`config.mk`:
```
export PLATFORM = ihp-sg13g2
export DESIGN_NAME = eda_scan_ctrl
export DESIGN_NICKNAME = d
export VERILOG_FILES = /design/src/rtl/eda_pkg.sv /design/src/rtl/eda_nbr_addr_gen.sv /design/src/rtl/eda_scan_ctrl.sv
export SDC_FILE = /design/constraint.sdc
export NUM_CORES = 1
export LEC_CHECK = 0
export BUFFER_PORTS_ARGS = -buffer_cell sg13g2_buf_1
export CORE_AREA = 30 30 94 97
export CTS_BUF_LIST = sg13g2_buf_4 sg13g2_buf_8
export DETAILED_ROUTE_END_ITERATION = 16
export DIE_AREA = 0 0 124 127
export MAX_ROUTING_LAYER = Metal4
export PLACE_DENSITY = 0.85
export RECOVER_POWER = 100
export SLEW_MARGIN = 20
export SYNTH_ARGS = -nofsm -noshare
export SYNTH_HDL_FRONTEND = slang
export SYNTH_HIERARCHICAL = 1
export SYNTH_SLANG_ARGS = --single-unit
```
`constraint.sdc`:
```
create_clock -name clk -period 2.5 [get_ports clk]
set_input_delay 0.5 -clock clk [delete_from_list [all_inputs] [get_ports clk]]
set_output_delay 0.5 -clock clk [all_outputs]
set_load 0.03 [all_outputs]
```
`src/rtl/eda_pkg.sv`:
```
// Shared types and constants for the regional-maximum engine: scan FSM states,
// neighbour indices and the window offset tables.
`ifndef CFG_M
`define CFG_M 4
`endif
`ifndef CFG_N
`define CFG_N 4
`endif
`ifndef CFG_WINDOW_WIDTH
`define CFG_WINDOW_WIDTH 9
`endif
`ifndef CFG_I_WIDTH
`define CFG_I_WIDTH 2
`endif
`ifndef CFG_J_WIDTH
`define CFG_J_WIDTH 2
`endif
`ifndef CFG_ADDR_WIDTH
`define CFG_ADDR_WIDTH (`CFG_I_WIDTH + `CFG_J_WIDTH)
`endif

package eda_pkg;

  typedef enum logic [2:0] {
    ST_IDLE,
    ST_CLEAR,
    ST_COMPARE,
    ST_MARK,
    ST_ADVANCE,
    ST_DONE
  } scan_state_e;

  localparam int NB_UL = 7;
  localparam int NB_U  = 6;
  localparam int NB_UR = 5;
  localparam int NB_L  = 4;
  localparam int NB_R  = 3;
  localparam int NB_DL = 2;
  localparam int NB_D  = 1;
  localparam int NB_DR = 0;

  // Row/column offsets indexed by NB_* (element 7 is upleft).
  localparam int NB_DI [7:0] = '{-1, -1, -1,  0, 0,  1, 1, 1};
  localparam int NB_DJ [7:0] = '{-1,  0,  1, -1, 1, -1, 0, 1};

endpackage

```
`src/rtl/eda_nbr_addr_gen.sv`:
```
// Combinational 3x3 window address generator: center (i,j) to eight neighbour
// addresses with in-image flags; out-of-image neighbours alias the center.
module eda_nbr_addr_gen
  import eda_pkg::*;
#(
  parameter int M            = `CFG_M,
  parameter int N            = `CFG_N,
  parameter int WINDOW_WIDTH = `CFG_WINDOW_WIDTH,
  parameter int I_WIDTH      = `CFG_I_WIDTH,
  parameter int J_WIDTH      = `CFG_J_WIDTH,
  parameter int ADDR_WIDTH   = `CFG_ADDR_WIDTH
) (
  input  logic [I_WIDTH-1:0]                     i,
  input  logic [J_WIDTH-1:0]                     j,
  output logic [(WINDOW_WIDTH-1)*ADDR_WIDTH-1:0] nbr_addr,
  output logic [WINDOW_WIDTH-2:0]                nbr_valid
);

  localparam logic [I_WIDTH:0] M_EXT = (I_WIDTH+1)'(M);
  localparam logic [J_WIDTH:0] N_EXT = (J_WIDTH+1)'(N);

  genvar gi;
  generate
    for (gi = 0; gi < WINDOW_WIDTH-1; gi++) begin : g_nbr
      logic [I_WIDTH:0] ii;
      logic [J_WIDTH:0] jj;

      // One extra bit: -1 wraps to all-ones, so a single unsigned compare
      // catches both the lower and the upper image edge.
      assign ii = {1'b0, i} + (I_WIDTH+1)'(NB_DI[gi]);
      assign jj = {1'b0, j} + (J_WIDTH+1)'(NB_DJ[gi]);

      assign nbr_valid[gi] = (ii < M_EXT) && (jj < N_EXT);
      assign nbr_addr[gi*ADDR_WIDTH +: ADDR_WIDTH] =
        nbr_valid[gi] ? {ii[I_WIDTH-1:0], jj[J_WIDTH-1:0]} : {i, j};
    end
  endgenerate

endmodule

```
`src/rtl/eda_scan_ctrl.sv`:
```
// Raster-scan sequencer: walks the MxN image, handshakes each center with the
// comparator and drives the strobe RAM control inputs.
module eda_scan_ctrl
  import eda_pkg::*;
#(
  parameter int M            = `CFG_M,
  parameter int N            = `CFG_N,
  parameter int WINDOW_WIDTH = `CFG_WINDOW_WIDTH,
  parameter int I_WIDTH      = `CFG_I_WIDTH,
  parameter int J_WIDTH      = `CFG_J_WIDTH,
  parameter int ADDR_WIDTH   = `CFG_ADDR_WIDTH
) (
  input  logic                                   clk,
  input  logic                                   reset_n,
  input  logic                                   start,
  input  logic                                   abort,
  output logic                                   busy,
  output logic                                   done,
  output logic                                   cmp_req,
  input  logic                                   cmp_ack,
  output logic [ADDR_WIDTH-1:0]                  center_addr,
  output logic [(WINDOW_WIDTH-1)*ADDR_WIDTH-1:0] nbr_addr,
  output logic [WINDOW_WIDTH-2:0]                nbr_valid,
  output logic                                   clear,
  output logic                                   new_pixel,
  output logic                                   update_strb,
  output logic                                   iterated_all,
  output logic [ADDR_WIDTH-1:0]                  pre_center_addr,
  output logic [M-1:0]                           sel_row,
  output logic [M*N-1:0]                         sel_col
);

  localparam logic [I_WIDTH-1:0] I_LAST = I_WIDTH'(M-1);
  localparam logic [J_WIDTH-1:0] J_LAST = J_WIDTH'(N-1);

  scan_state_e        state_reg, state_next;
  logic [I_WIDTH-1:0] i_reg, i_next;
  logic [J_WIDTH-1:0] j_reg, j_next;
  logic               abort_flag_reg, abort_flag_next;
  logic               iterated_all_reg, iterated_all_next;
  logic [I_WIDTH-1:0] i_adv;
  logic [J_WIDTH-1:0] j_adv;
  logic               is_last;
  logic               in_scan;

  // Raster successor of the current position.
  always_comb begin
    if (j_reg == J_LAST) begin
      j_adv = '0;
      i_adv = i_reg + I_WIDTH'(1);
    end else begin
      j_adv = j_reg + J_WIDTH'(1);
      i_adv = i_reg;
    end
  end

  assign is_last = (i_reg == I_LAST) && (j_reg == J_LAST);
  assign in_scan = (state_reg == ST_COMPARE) || (state_reg == ST_MARK) ||
                   (state_reg == ST_ADVANCE);

  always_comb begin
    state_next        = state_reg;
    i_next            = i_reg;
    j_next            = j_reg;
    abort_flag_next   = abort_flag_reg;
    iterated_all_next = iterated_all_reg;

    // abort is checked first so it beats a simultaneous cmp_ack.
    if (in_scan && abort) begin
      state_next      = ST_CLEAR;
      abort_flag_next = 1'b1;
    end else begin
      unique case (state_reg)
        ST_IDLE: begin
          if (start) state_next = ST_CLEAR;
        end
        ST_CLEAR: begin
          i_next            = '0;
          j_next            = '0;
          iterated_all_next = 1'b0;
          abort_flag_next   = 1'b0;
          state_next        = (abort_flag_reg || abort) ? ST_IDLE : ST_COMPARE;
        end
        ST_COMPARE: begin
          if (cmp_ack) state_next = ST_MARK;
        end
        ST_MARK: begin
          state_next = is_last ? ST_DONE : ST_ADVANCE;
        end
        ST_ADVANCE: begin
          i_next     = i_adv;
          j_next     = j_adv;
          state_next = ST_COMPARE;
        end
        ST_DONE: begin
          iterated_all_next = 1'b1;
          state_next        = ST_IDLE;
        end
        default: state_next = ST_IDLE;
      endcase
    end
  end

  always_ff @(posedge clk or negedge reset_n) begin
    if (!reset_n) begin
      state_reg        <= ST_IDLE;
      i_reg            <= '0;
      j_reg            <= '0;
      abort_flag_reg   <= 1'b0;
      iterated_all_reg <= 1'b0;
    end else begin
      state_reg        <= state_next;
      i_reg            <= i_next;
      j_reg            <= j_next;
      abort_flag_reg   <= abort_flag_next;
      iterated_all_reg <= iterated_all_next;
    end
  end

  assign busy            = (state_reg != ST_IDLE);
  assign done            = (state_reg == ST_DONE);
  assign cmp_req         = (state_reg == ST_COMPARE);
  assign clear           = (state_reg == ST_CLEAR);
  assign new_pixel       = (state_reg == ST_MARK) || (state_reg == ST_ADVANCE);
  assign update_strb     = (state_reg == ST_ADVANCE);
  assign iterated_all    = iterated_all_reg;
  assign center_addr     = {i_reg, j_reg};
  assign pre_center_addr = {i_reg, j_reg};

  // Strobe RAM selects point at the position being advanced to.
  genvar gi, gj;
  generate
    for (gi = 0; gi < M; gi++) begin : g_row
      assign sel_row[gi] = update_strb && (i_adv == I_WIDTH'(gi));
      for (gj = 0; gj < N; gj++) begin : g_col
        assign sel_col[gi*N + gj] = update_strb && (j_adv == J_WIDTH'(gj));
      end
    end
  endgenerate

  eda_nbr_addr_gen #(
    .M            (M),
    .N            (N),
    .WINDOW_WIDTH (WINDOW_WIDTH),
    .I_WIDTH      (I_WIDTH),
    .J_WIDTH      (J_WIDTH),
    .ADDR_WIDTH   (ADDR_WIDTH)
  ) u_nbr (
    .i         (i_reg),
    .j         (j_reg),
    .nbr_addr  (nbr_addr),
    .nbr_valid (nbr_valid)
  );

endmodule

```
==> metrics.cfg, run 1 <==
[run_status]
status = complete, no violations

[sta]
fin_crit_sh_pct = 71.3
drv_fanout = 0
slew_headroom_pct = 90.6
max_freq_mhz = 561
period_needed_ps = 1780
worst_clock_skew_ps = 2.35
final.setup.tns_ps = 0
hold_viol_final = 0
final-setup-viol-count = 0
slew_violations = 0
tightest_slew_ps = 235
rsz0062_at_grt = false

[die]
die-area_um2 = 15700
core_um2 = 4070
die_h_um = 127
rows = 17
n_tap_cell = 0
io_pins = 80
die_w_um = 124
start_util_pct = 46.5

[setup_path]
crit_start = state_reg[0]
worst_ep_arrival_time_ps = 1280
cp-start-kind = flop
worstSetupPathType = reg2out
crit_fanout = 7
cp-end-kind = output port
r2r_start = j_reg[0]
cp_data_required_time_ps = 2000

[logic_synthesis]
synth_nets = 156
yosysTopAreaCellShare_pct = 23.3
synth_area_um2 = 1890
ys_top_cells_by_count = buf_1 (27), nor2_1 (14), o21ai_1 (13)
syn_avg_cell_area_um2 = 12.5
synth-xor-area-share_pct = 0.766
synth_simple_gate_area_share_pct = 24.8
ys_seq_elements = 9
netlist_top_cells_area = dfrbpq_1 (23%), buf_1 (10%), mux2_1 (9.6%), o21ai_1 (6.2%), nor2_1 (5.4%)
synthMuxAreaShare_pct = 9.58
synth-seq-area-share_pct = 23.3
yosysWarnings = 4
synth.most_common_cell = buf_1
yosysTopAreaCell = dfrbpq_1
synthFlopType = dfrbpq_1
synth.distinct_cells = 26
synth_comb_area_leader = buffers and inverters
synth-compound-area-share_pct = 16.1
netlist_instances = 151

[final_layout]
stdcell_area_um2 = 2200
drive_gt1_share_pct = 1.39
syn_to_final_growth_pct = 16.1
utilization_pct = 54.0
largest_reg_flops = 3
finalNetCount = 222
antennaDiodeCount = 0

[route]
wl_um = 5430
wl_per_cell_um = 25.1
ant_nets = 0
drcViolationCount = 0
viasPerCell = 5.12
drt_first_pass_iters = 4
vias = 1106
drt_iter0_markers = 51

[placed_design]
port_buffers = 79
globalplace.congestion = 0.768
dp_hpwl_um = 4870
placed_area_um2 = 2190

[job]
drv_cap = 0

[cts]
ctsResizeCount = 0
cts.sinks = 9
cts-root-buf = buf_4
clk_pin_slew_ps = 40
insertion_delay_ps = 170
h-tree-depth = 1
clockBufferDepth = 2
post-cts-setup-buffers = 0
cts_buffers = 3
cts_tree = built
postCtsHoldBufs = 0

[power_and_ir_drop]
leakagePower_nw = 123
vdd_drop_max_uv = 4160
p_per_area_nw_per_um2 = 275
p_total_w = 0.000604

[grt]
grt_first_pass_wirelength_um = 7680
antenna_found_initial = 0
grt_max_degree = 9
grt_pass1_vias = 1061
globalRouteOverflowTotal = 0
grt.total_usage_pct = 6.31

[min_path]
hp-start = iterated_all
hold_class = reg2reg

-- final cells by class --
class	count	area (um2)
sequential	9	441
fill	257	1870
clock inverter	1	5.44
clock buffer	3	43.5
inverter	14	76.2
timing repair buffer	95	689
multi-input combinational	94	943
-- layout by cell type (no fill, tap or decap) --
| cell type | n |
|---|---|
| and2_1 | 5 |
| nand2_1 | 5 |
| nand3b_1 | 2 |
| a21oi_1 | 9 |
| nand2b_1 | 6 |
| a22oi_1 | 5 |
| nor2b_1 | 6 |
| nor3_1 | 6 |
| dfrbpq_1 | 9 |
| nand3_1 | 2 |
| and3_1 | 1 |
| buf_4 | 3 |
| xnor2_1 | 1 |
| buf_1 | 95 |
| o21ai_1 | 13 |
| mux2_1 | 10 |
| nor2_1 | 18 |
| a21o_1 | 4 |
| nand4_1 | 1 |
| inv_1 | 15 |
-- worst max-delay path: stages (launching register included) --
cell and delay (ps):
dfrbpq_1 230, nor2_1 190, nand2_1 130, buf_1 150, nor3_1 200, buf_1 220
-- worst paths after layout --
check / to / slack [ps] / cells past startpoint
worst max register to register: state_reg[0] / 1400 / 5
max in group asynchronous: iterated_all / 1700 / 2
worst max-delay path: sel_col[13] / 720 / 5
worst min-delay path: iterated_all / 310 / 1
worst min register to register: iterated_all / 310 / 1
min in group asynchronous: abort_flag_reg / 510 / 1
-- power breakdown --
group / switching [W] / internal [W]
clock network: 0.0000321 / 0.0000451
logic: 0.000190 / 0.0000791
registers: 0.0000224 / 0.000235
total: 0.000244 / 0.000359
-- per-layer routing --
layer | routed length [um] | share of wire (%) | up-vias | track usage, %
Metal5 | 0 | 0 | - | -
Metal4 | 34 | 0.63 | 0 | 0
Metal3 | 2890 | 53 | 12 | 8.55
Metal2 | 2510 | 46 | 486 | 9.65
Metal1 | - | - | 608 | -
-- cells by family (layout without fill, tap and decap cells) --
family | after synthesis | count (layout)
compound gates | 31 | 31
xor+xnor | 1 | 1
buf+inv | 48 | 113
flops | 9 | 9
mux | 10 | 10
simple gates | 52 | 52
-- metrics by stage --
step	cells	hold slack, ps	setup slack [ps]
floorplan	151	295	925
global placement	212	297	1030
detailed placement	212	306	1010
CTS	216	316	816
global route	216	332	606
finish	216	314	717
Note: power is estimated with default switching activity, not from simulation.
==> run 2, diff against run 1 <==
--- a/config.mk
+++ b/config.mk
@@ -5,13 +5,14 @@
 export SDC_FILE = /design/constraint.sdc
 export NUM_CORES = 1
 export LEC_CHECK = 0
+export ABC_AREA = 1
 export BUFFER_PORTS_ARGS = -buffer_cell sg13g2_buf_1
-export CORE_AREA = 30 30 94 97
+export CORE_AREA = 30 30 96 99
 export CTS_BUF_LIST = sg13g2_buf_4 sg13g2_buf_8
 export DETAILED_ROUTE_END_ITERATION = 16
-export DIE_AREA = 0 0 124 127
+export DIE_AREA = 0 0 126 129
 export MAX_ROUTING_LAYER = Metal4
-export PLACE_DENSITY = 0.85
+export PLACE_DENSITY = 0.77
 export RECOVER_POWER = 100
 export SLEW_MARGIN = 20
 export SYNTH_ARGS = -nofsm -noshare
==> constraint.sdc (replaced) <==
create_clock -name clk -period 1.5 [get_ports clk]
set_input_delay 0.3 -clock clk [delete_from_list [all_inputs] [get_ports clk]]
set_output_delay 0.3 -clock clk [all_outputs]
set_load 0.03 [all_outputs]
==> metrics.cfg, run 2 <==
[setup_path]
cp-start-kind = flop  ; unchanged
crit_fanout = 8  ; was 7
worst_ep_arrival_time_ps = 1040  ; was 1280 ps
cp-end-kind = output port  ; unchanged
cp_data_required_time_ps = 1200  ; was 2000 ps
crit_start = i_reg[0]  ; was state_reg[0]
crit_chain = nand3_1 -> xnor2_1 -> and3_1 -> buf_1  ; was nor2_1 -> nand2_1 -> buf_1 -> nor3_1 -> buf_1
slowest_stage = dfrbpq_1  ; unchanged
cpPeakStageDelay_ps = 250  ; was 230 ps
r2r_start = state_reg[2]  ; was j_reg[0]
worstSetupPathType = reg2out  ; unchanged

[placed_design]
port_buffers = 79  ; unchanged
globalplace.congestion = 0.779  ; was 0.768
placed_area_um2 = 2060  ; was 2190 um2
dp_hpwl_um = 4800  ; was 4870 um

[sta]
hold_viol_final = 0  ; unchanged
rsz0062_at_grt = false  ; unchanged
worst_clock_skew_ps = 6.31  ; was 2.35 ps
drv_fanout = 0  ; unchanged
tightest_slew_ps = 276  ; was 235 ps
fin_crit_sh_pct = 89.5
period_needed_ps = 1340
final-setup-viol-count = 0  ; unchanged
final.setup.tns_ps = 0  ; unchanged
slew_violations = 0  ; unchanged
slew_headroom_pct = 89.0  ; was 90.6%
max_freq_mhz = 745

[final_layout]
largest_reg_flops = 3  ; unchanged
finalNetCount = 225  ; was 222
layout_common_cells = buf_1 (87), nand2_1 (36), inv_1 (24)  ; was buf_1 (95), nor2_1 (18), inv_1 (15)
syn_to_final_growth_pct = 27.2  ; was 16.1%
stdcell_area_um2 = 2060  ; was 2200 um2
final_common_cell = buf_1  ; unchanged
antennaDiodeCount = 0  ; unchanged
drive_gt1_share_pct = 6.39  ; was 1.39%

[job]
drv_cap = 0  ; unchanged

[grt]
antenna_found_initial = 0  ; unchanged
grt_first_pass_wirelength_um = 7570  ; was 7680 um
grt_max_degree = 9  ; unchanged
grt_pass1_vias = 1058  ; was 1061
globalRouteOverflowTotal = 0  ; unchanged
grt.total_usage_pct = 6.15  ; was 6.31%

[power_and_ir_drop]
p_per_area_nw_per_um2 = 478  ; was 275 nW/um2
p_total_w = 0.000986  ; was 0.000604 W
vdd_drop_max_uv = 3870  ; was 4160 uV
leakagePower_nw = 151  ; was 123 nW

[logic_synthesis]
syn_avg_cell_area_um2 = 10.5  ; was 12.5 um2
synthFlopType = dfrbpq_1  ; unchanged
ys_top_cells_by_count = nand2_1 (30), buf_1 (26), inv_1 (19)  ; was buf_1 (27), nor2_1 (14), o21ai_1 (13)
synth.distinct_cells = 21  ; was 26
ys_seq_elements = 9  ; unchanged
synth_area_um2 = 1620  ; was 1890 um2
synth.most_common_cell = nand2_1  ; was buf_1
synth_nets = 159  ; was 156
synth-seq-area-share_pct = 27.2  ; was 23.3%
netlist_top_cells_area = dfrbpq_1 (27%), nand2_1 (13%), buf_1 (12%), inv_1 (6.4%), nand2_2 (6.0%)  ; was dfrbpq_1 (23%), buf_1 (10%), mux2_1 (9.6%), o21ai_1 (6.2%), nor2_1 (5.4%)
yosysWarnings = 4  ; unchanged
netlist_instances = 154  ; was 151
yosysTopAreaCellShare_pct = 27.2  ; was 23.3%
yosysTopAreaCell = dfrbpq_1  ; unchanged

[cts]
clk_pin_slew_ps = 40  ; about the same
cts.sinks = 9  ; unchanged
cts_buffers = 3  ; unchanged
insertion_delay_ps = 170  ; about the same
ctsResizeCount = 0  ; unchanged
post-cts-setup-buffers = 0  ; unchanged
h-tree-depth = 1  ; unchanged
postCtsHoldBufs = 0  ; unchanged
clockBufferDepth = 2  ; unchanged
cts_tree = built  ; unchanged
cts-root-buf = buf_4  ; unchanged

[route]
ant_nets = 0  ; unchanged
wl_um = 5280  ; was 5430 um
drcViolationCount = 0  ; unchanged
drt_first_pass_iters = 4  ; unchanged
drt_iter0_markers = 44  ; was 51
viasPerCell = 4.66  ; was 5.12
vias = 1020  ; was 1106
wl_per_cell_um = 24.1  ; was 25.1 um

[run_status]
status = complete, no violations  ; unchanged

[die]
start_util_pct = 36.2  ; was 46.5%
n_tap_cell = 0  ; unchanged
die_w_um = 126  ; was 124 um
rows = 18  ; was 17
core_um2 = 4470  ; was 4070 um2
die_h_um = 129  ; was 127 um
io_pins = 80  ; unchanged
die-area_um2 = 16300  ; was 15700 um2

[min_path]
hold_class = in2async  ; was reg2reg

run 2: layout make-up:
type | count | area (um2)
clock buffer | 3 | 43.5
multi-input combinational | 92 | 778
inverter | 27 | 161
sequential | 9 | 441
timing repair buffer | 87 | 631
fill | 321 | 2410
clock inverter | 1 | 5.44
run 2: logic make-up (layout without fill, tap and decap cells):
| kind of cell | count (synthesis) | in the layout | share of synthesized area [%] |
|---|---|---|---|
| and+or+nand+nor | 75 | 75 | 40.0 |
| DFF | 9 | 9 | 27.2 |
| AOI/OAI and AO/OA | 16 | 16 | 9.41 |
| buffers and inverters | 53 | 118 | 22.5 |
| xor gates and xnor gates | 1 | 1 | 0.896 |
run 2: final timing paths:
path | endpoint | slack (ps) | depth (start not counted)
setup / recovery | sel_row[2] | 160 | 4
hold / removal | abort_flag_reg | 310 | 1
setup reg to reg | i_reg[0] | 470 | 8
hold reg to reg | abort_flag_reg | 310 | 1
max in group asynchronous | i_reg[0] | 900 | 2
min in group clk | abort_flag_reg | 310 | 1
run 2: worst max-delay path: cells and delay by family (launching register included):
family,cells,cell delay (ps)
simple gates,2,310
flops,1,250
xor+xnor,1,160
buf+inv,1,160
run 2: metrics by stage:
| stage | setup slack, ps | utilization [%] | std cells | hold slack, ps |
|---|---|---|---|---|
| 6_report | 158 | 46.1 | 219 | 305 |
| 3_3_place_gp | 340 | 46.1 | 215 | 299 |
| 2_1_floorplan | 133 | - | 154 | 289 |
| 5_1_grt | 41.1 | 46.1 | 219 | 298 |
| 4_1_cts | 120 | 47.2 | 219 | 301 |
| 3_5_place_dp | 312 | 46.1 | 215 | 302 |
run 2: layer usage:
layer	track usage, %	wire [um]
Metal3	8.39	2930
Metal2	9.29	2320
Metal5	-	0
Metal4	0	35
run 2: power breakdown:
group | switching (W) | internal (W)
Sequential | 0.0000332 | 0.000395
Clock | 0.0000568 | 0.0000753
Combinational | 0.000309 | 0.000117
Total | 0.000398 | 0.000587
==> run 3, diff against run 2 <==
--- a/config.mk
+++ b/config.mk
@@ -11,6 +11,7 @@
 export CTS_BUF_LIST = sg13g2_buf_4 sg13g2_buf_8
 export DETAILED_ROUTE_END_ITERATION = 16
 export DIE_AREA = 0 0 126 129
+export GPL_TIMING_DRIVEN = 0
 export MAX_ROUTING_LAYER = Metal4
 export PLACE_DENSITY = 0.77
 export RECOVER_POWER = 100
==> metrics.cfg, run 3 (same netlist as run 2, synthesis figures left out) <==
[setup_path]
worstSetupPathType = reg2out  ; unchanged
crit_path_end = sel_col[9]  ; was sel_row[2]
crit_top_cell = buf_1
crit_chain = nor2_1 -> nand2_2 -> nor3_1 -> buf_1 -> buf_1  ; was nand3_1 -> xnor2_1 -> and3_1 -> buf_1
rr_endpoint = i_reg[0]  ; unchanged
cp-start-kind = flop  ; unchanged
r2r_start = state_reg[2]  ; unchanged
reg2reg_slack_ps = 460  ; was 470 ps
cpPeakStageDelay_ps = 230  ; was 250 ps
slowest_stage = dfrbpq_1  ; unchanged
crit_fanout = 6  ; was 8
reg2reg_depth = 9  ; was 8
cp-end-kind = output port  ; unchanged
crit_start = state_reg[0]  ; was i_reg[0]
cp_data_required_time_ps = 1200  ; about the same
worst_ep_arrival_time_ps = 1120  ; was 1040 ps

[power_and_ir_drop]
p_comb_share_pct = 44.5  ; was 43.2%
leakagePower_nw = 138  ; was 151 nW
switching_share_pct = 40.4  ; about the same
pwr-share-seq_pct = 42.6  ; was 43.4%
cellInternalPower_w = 0.000605  ; was 0.000587 W
clockPowerShare_pct = 12.9  ; was 13.4%
vdd_drop_max_uv = 6090  ; was 3870 uV
p_switching_w = 0.000411  ; was 0.000398 W
p_per_area_nw_per_um2 = 433  ; was 478 nW/um2

[sta]
drv_fanout = 0  ; unchanged
fin_crit_sh_pct = 94.4  ; was 89.5%
hold_viol_final = 0  ; unchanged
tightest_slew_ps = 242  ; was 276 ps
worst_clock_skew_ps = 5.05  ; was 6.31 ps
rsz0062_at_grt = true  ; was false
slew_headroom_pct = 90.4  ; was 89.0%
max_freq_mhz = 706  ; was 745 MHz
slew_violations = 0  ; unchanged
timing.hold.ws_ps = 308  ; was 305 ps
period_needed_ps = 1420  ; was 1340 ps
final-setup-viol-count = 0  ; unchanged

[final_layout]
multi_input_area_um2 = 822  ; was 778 um2
fillerInstances = 302  ; was 321
stdcell_count = 249  ; was 219
largest_reg_flops = 3  ; unchanged
syn_to_final_growth_pct = 45.0  ; was 27.2%
finalNetCount = 255  ; was 225
drive_gt1_share_pct = 14.5  ; was 6.39%
seqCellArea_um2 = 441  ; unchanged
antennaDiodeCount = 0  ; unchanged
layout_common_cells = buf_1 (110), nand2_1 (30), inv_1 (20)  ; was buf_1 (87), nand2_1 (36), inv_1 (24)
final_common_cell = buf_1  ; unchanged

[route]
wl_per_cell_um = 22.5  ; was 24.1 um
viasPerCell = 4.53  ; was 4.66
vias = 1128  ; was 1020
drt_first_pass_iters = 4  ; unchanged
drt_iter0_markers = 38  ; was 44
drcViolationCount = 0  ; unchanged
ant_nets = 0  ; unchanged
wl_um = 5600  ; was 5280 um

[grt]
grt_pass1_vias = 1105  ; was 1058
globalRouteOverflowTotal = 0  ; unchanged
grt_first_pass_wirelength_um = 7940  ; was 7570 um
grt_max_degree = 9  ; unchanged
grt.total_usage_pct = 6.40  ; was 6.15%
antenna_found_initial = 0  ; unchanged

[die]
io_pins = 80  ; unchanged
die-area_um2 = 16300  ; unchanged
core_um2 = 4470  ; unchanged
die_w_um = 126  ; unchanged
n_tap_cell = 0  ; unchanged
start_util_pct = 36.2  ; unchanged
die_h_um = 129  ; unchanged
rows = 18  ; unchanged

[cts]
cts_tree = built  ; unchanged
cts.sinks = 9  ; unchanged
insertion_delay_ps = 170  ; about the same
cts-root-buf = buf_4  ; unchanged
h-tree-depth = 1  ; unchanged
clockBufferDepth = 2  ; unchanged
clk_pin_slew_ps = 40  ; about the same
cts_buffers = 3  ; unchanged

[placed_design]
globalplace.congestion = 0.785  ; was 0.779
dp_hpwl_um = 4910  ; was 4800 um
placed_cells = 242  ; was 215
port_buffers = 79  ; unchanged

[run_status]
status = complete, no violations  ; unchanged

[job]
drv_cap = 0  ; unchanged

[min_path]
hold_class = in2async  ; unchanged

## run 3: cell types whose count changed in the layout (fill, tap and decap cells not counted)
cell	previous run	this run
buf_1	87	110
buf_2	0	7
inv_1	24	20
inv_2	2	4
inv_4	2	4
nand2_1	36	30
nand2_2	3	9
nor2_1	17	13
nor2_2	3	7
nor3_1	3	2
nor3_2	1	2
## run 3: power by group through the flow
stage	Combinational, W	Sequential [W]	Clock (W)
finish	0.000452	0.000433	0.000132
global route	0.000494	0.000438	0.000146
CTS	0.000462	0.000428	0.000136
detailed placement	0.000459	0.000431	0
global placement	0.000439	0.000443	0
floorplan	0.000312	0.000445	0
## run 3: worst min path at each step
stage	cells past startpoint	slack [ps]	startpoint	to
final	1	310	reset_n	state_reg[1]
after global placement	1	300	iterated_all	iterated_all
after CTS	1	310	reset_n	state_reg[1]
after global routing	1	310	reset_n	state_reg[1]
after floorplan	1	290	abort_flag_reg	abort_flag_reg
after detailed placement	1	300	iterated_all	iterated_all
## run 3: layout make-up
class | instances | share of cell area [%]
Inverter | 27 | 7.49
Clock buffer | 3 | 1.85
Sequential cell | 9 | 18.8
Clock inverter | 1 | 0.232
Timing Repair Buffer | 91 | 28.6
Buffer | 26 | 8.03
Multi-Input combinational cell | 92 | 35.0
## run 3: worst max-delay path, delay by kind of cell, from the launching register on
| kind | cells | cell delay [ps] |
|---|---|---|
| and+or+nand+nor | 3 | 450 |
| DFF | 1 | 230 |
| buffers and inverters | 2 | 260 |
## run 3: per-stage QoR
step	setup TNS, ps	cell area (um2)	util [%]	power, W	setup slack [ps]
after detailed placement	0	2260	50.5	0.000891	197
after CTS	0	2310	51.6	0.00103	3.88
after global routing	-5.10	2350	52.5	0.00108	-5.10
final	0	2350	52.5	0.00102	83.7
after global placement	0	2190	49.0	0.000882	177
after floorplan	0	1620	-	0.000758	133
## run 3: repair_timing
action,4_1_cts,5_1_grt
pin swaps,0,3
cloned,0,0
gates resized for setup,1,7
hold buffers,0,0
setup buffers,0,4
endpoints found under the setup margin,1,23
## run 3: layer usage
layer	GRT usage, %	wire, um
Metal2	9.68	2490
Metal4	0	57
Metal5	-	0
Metal3	8.72	3060
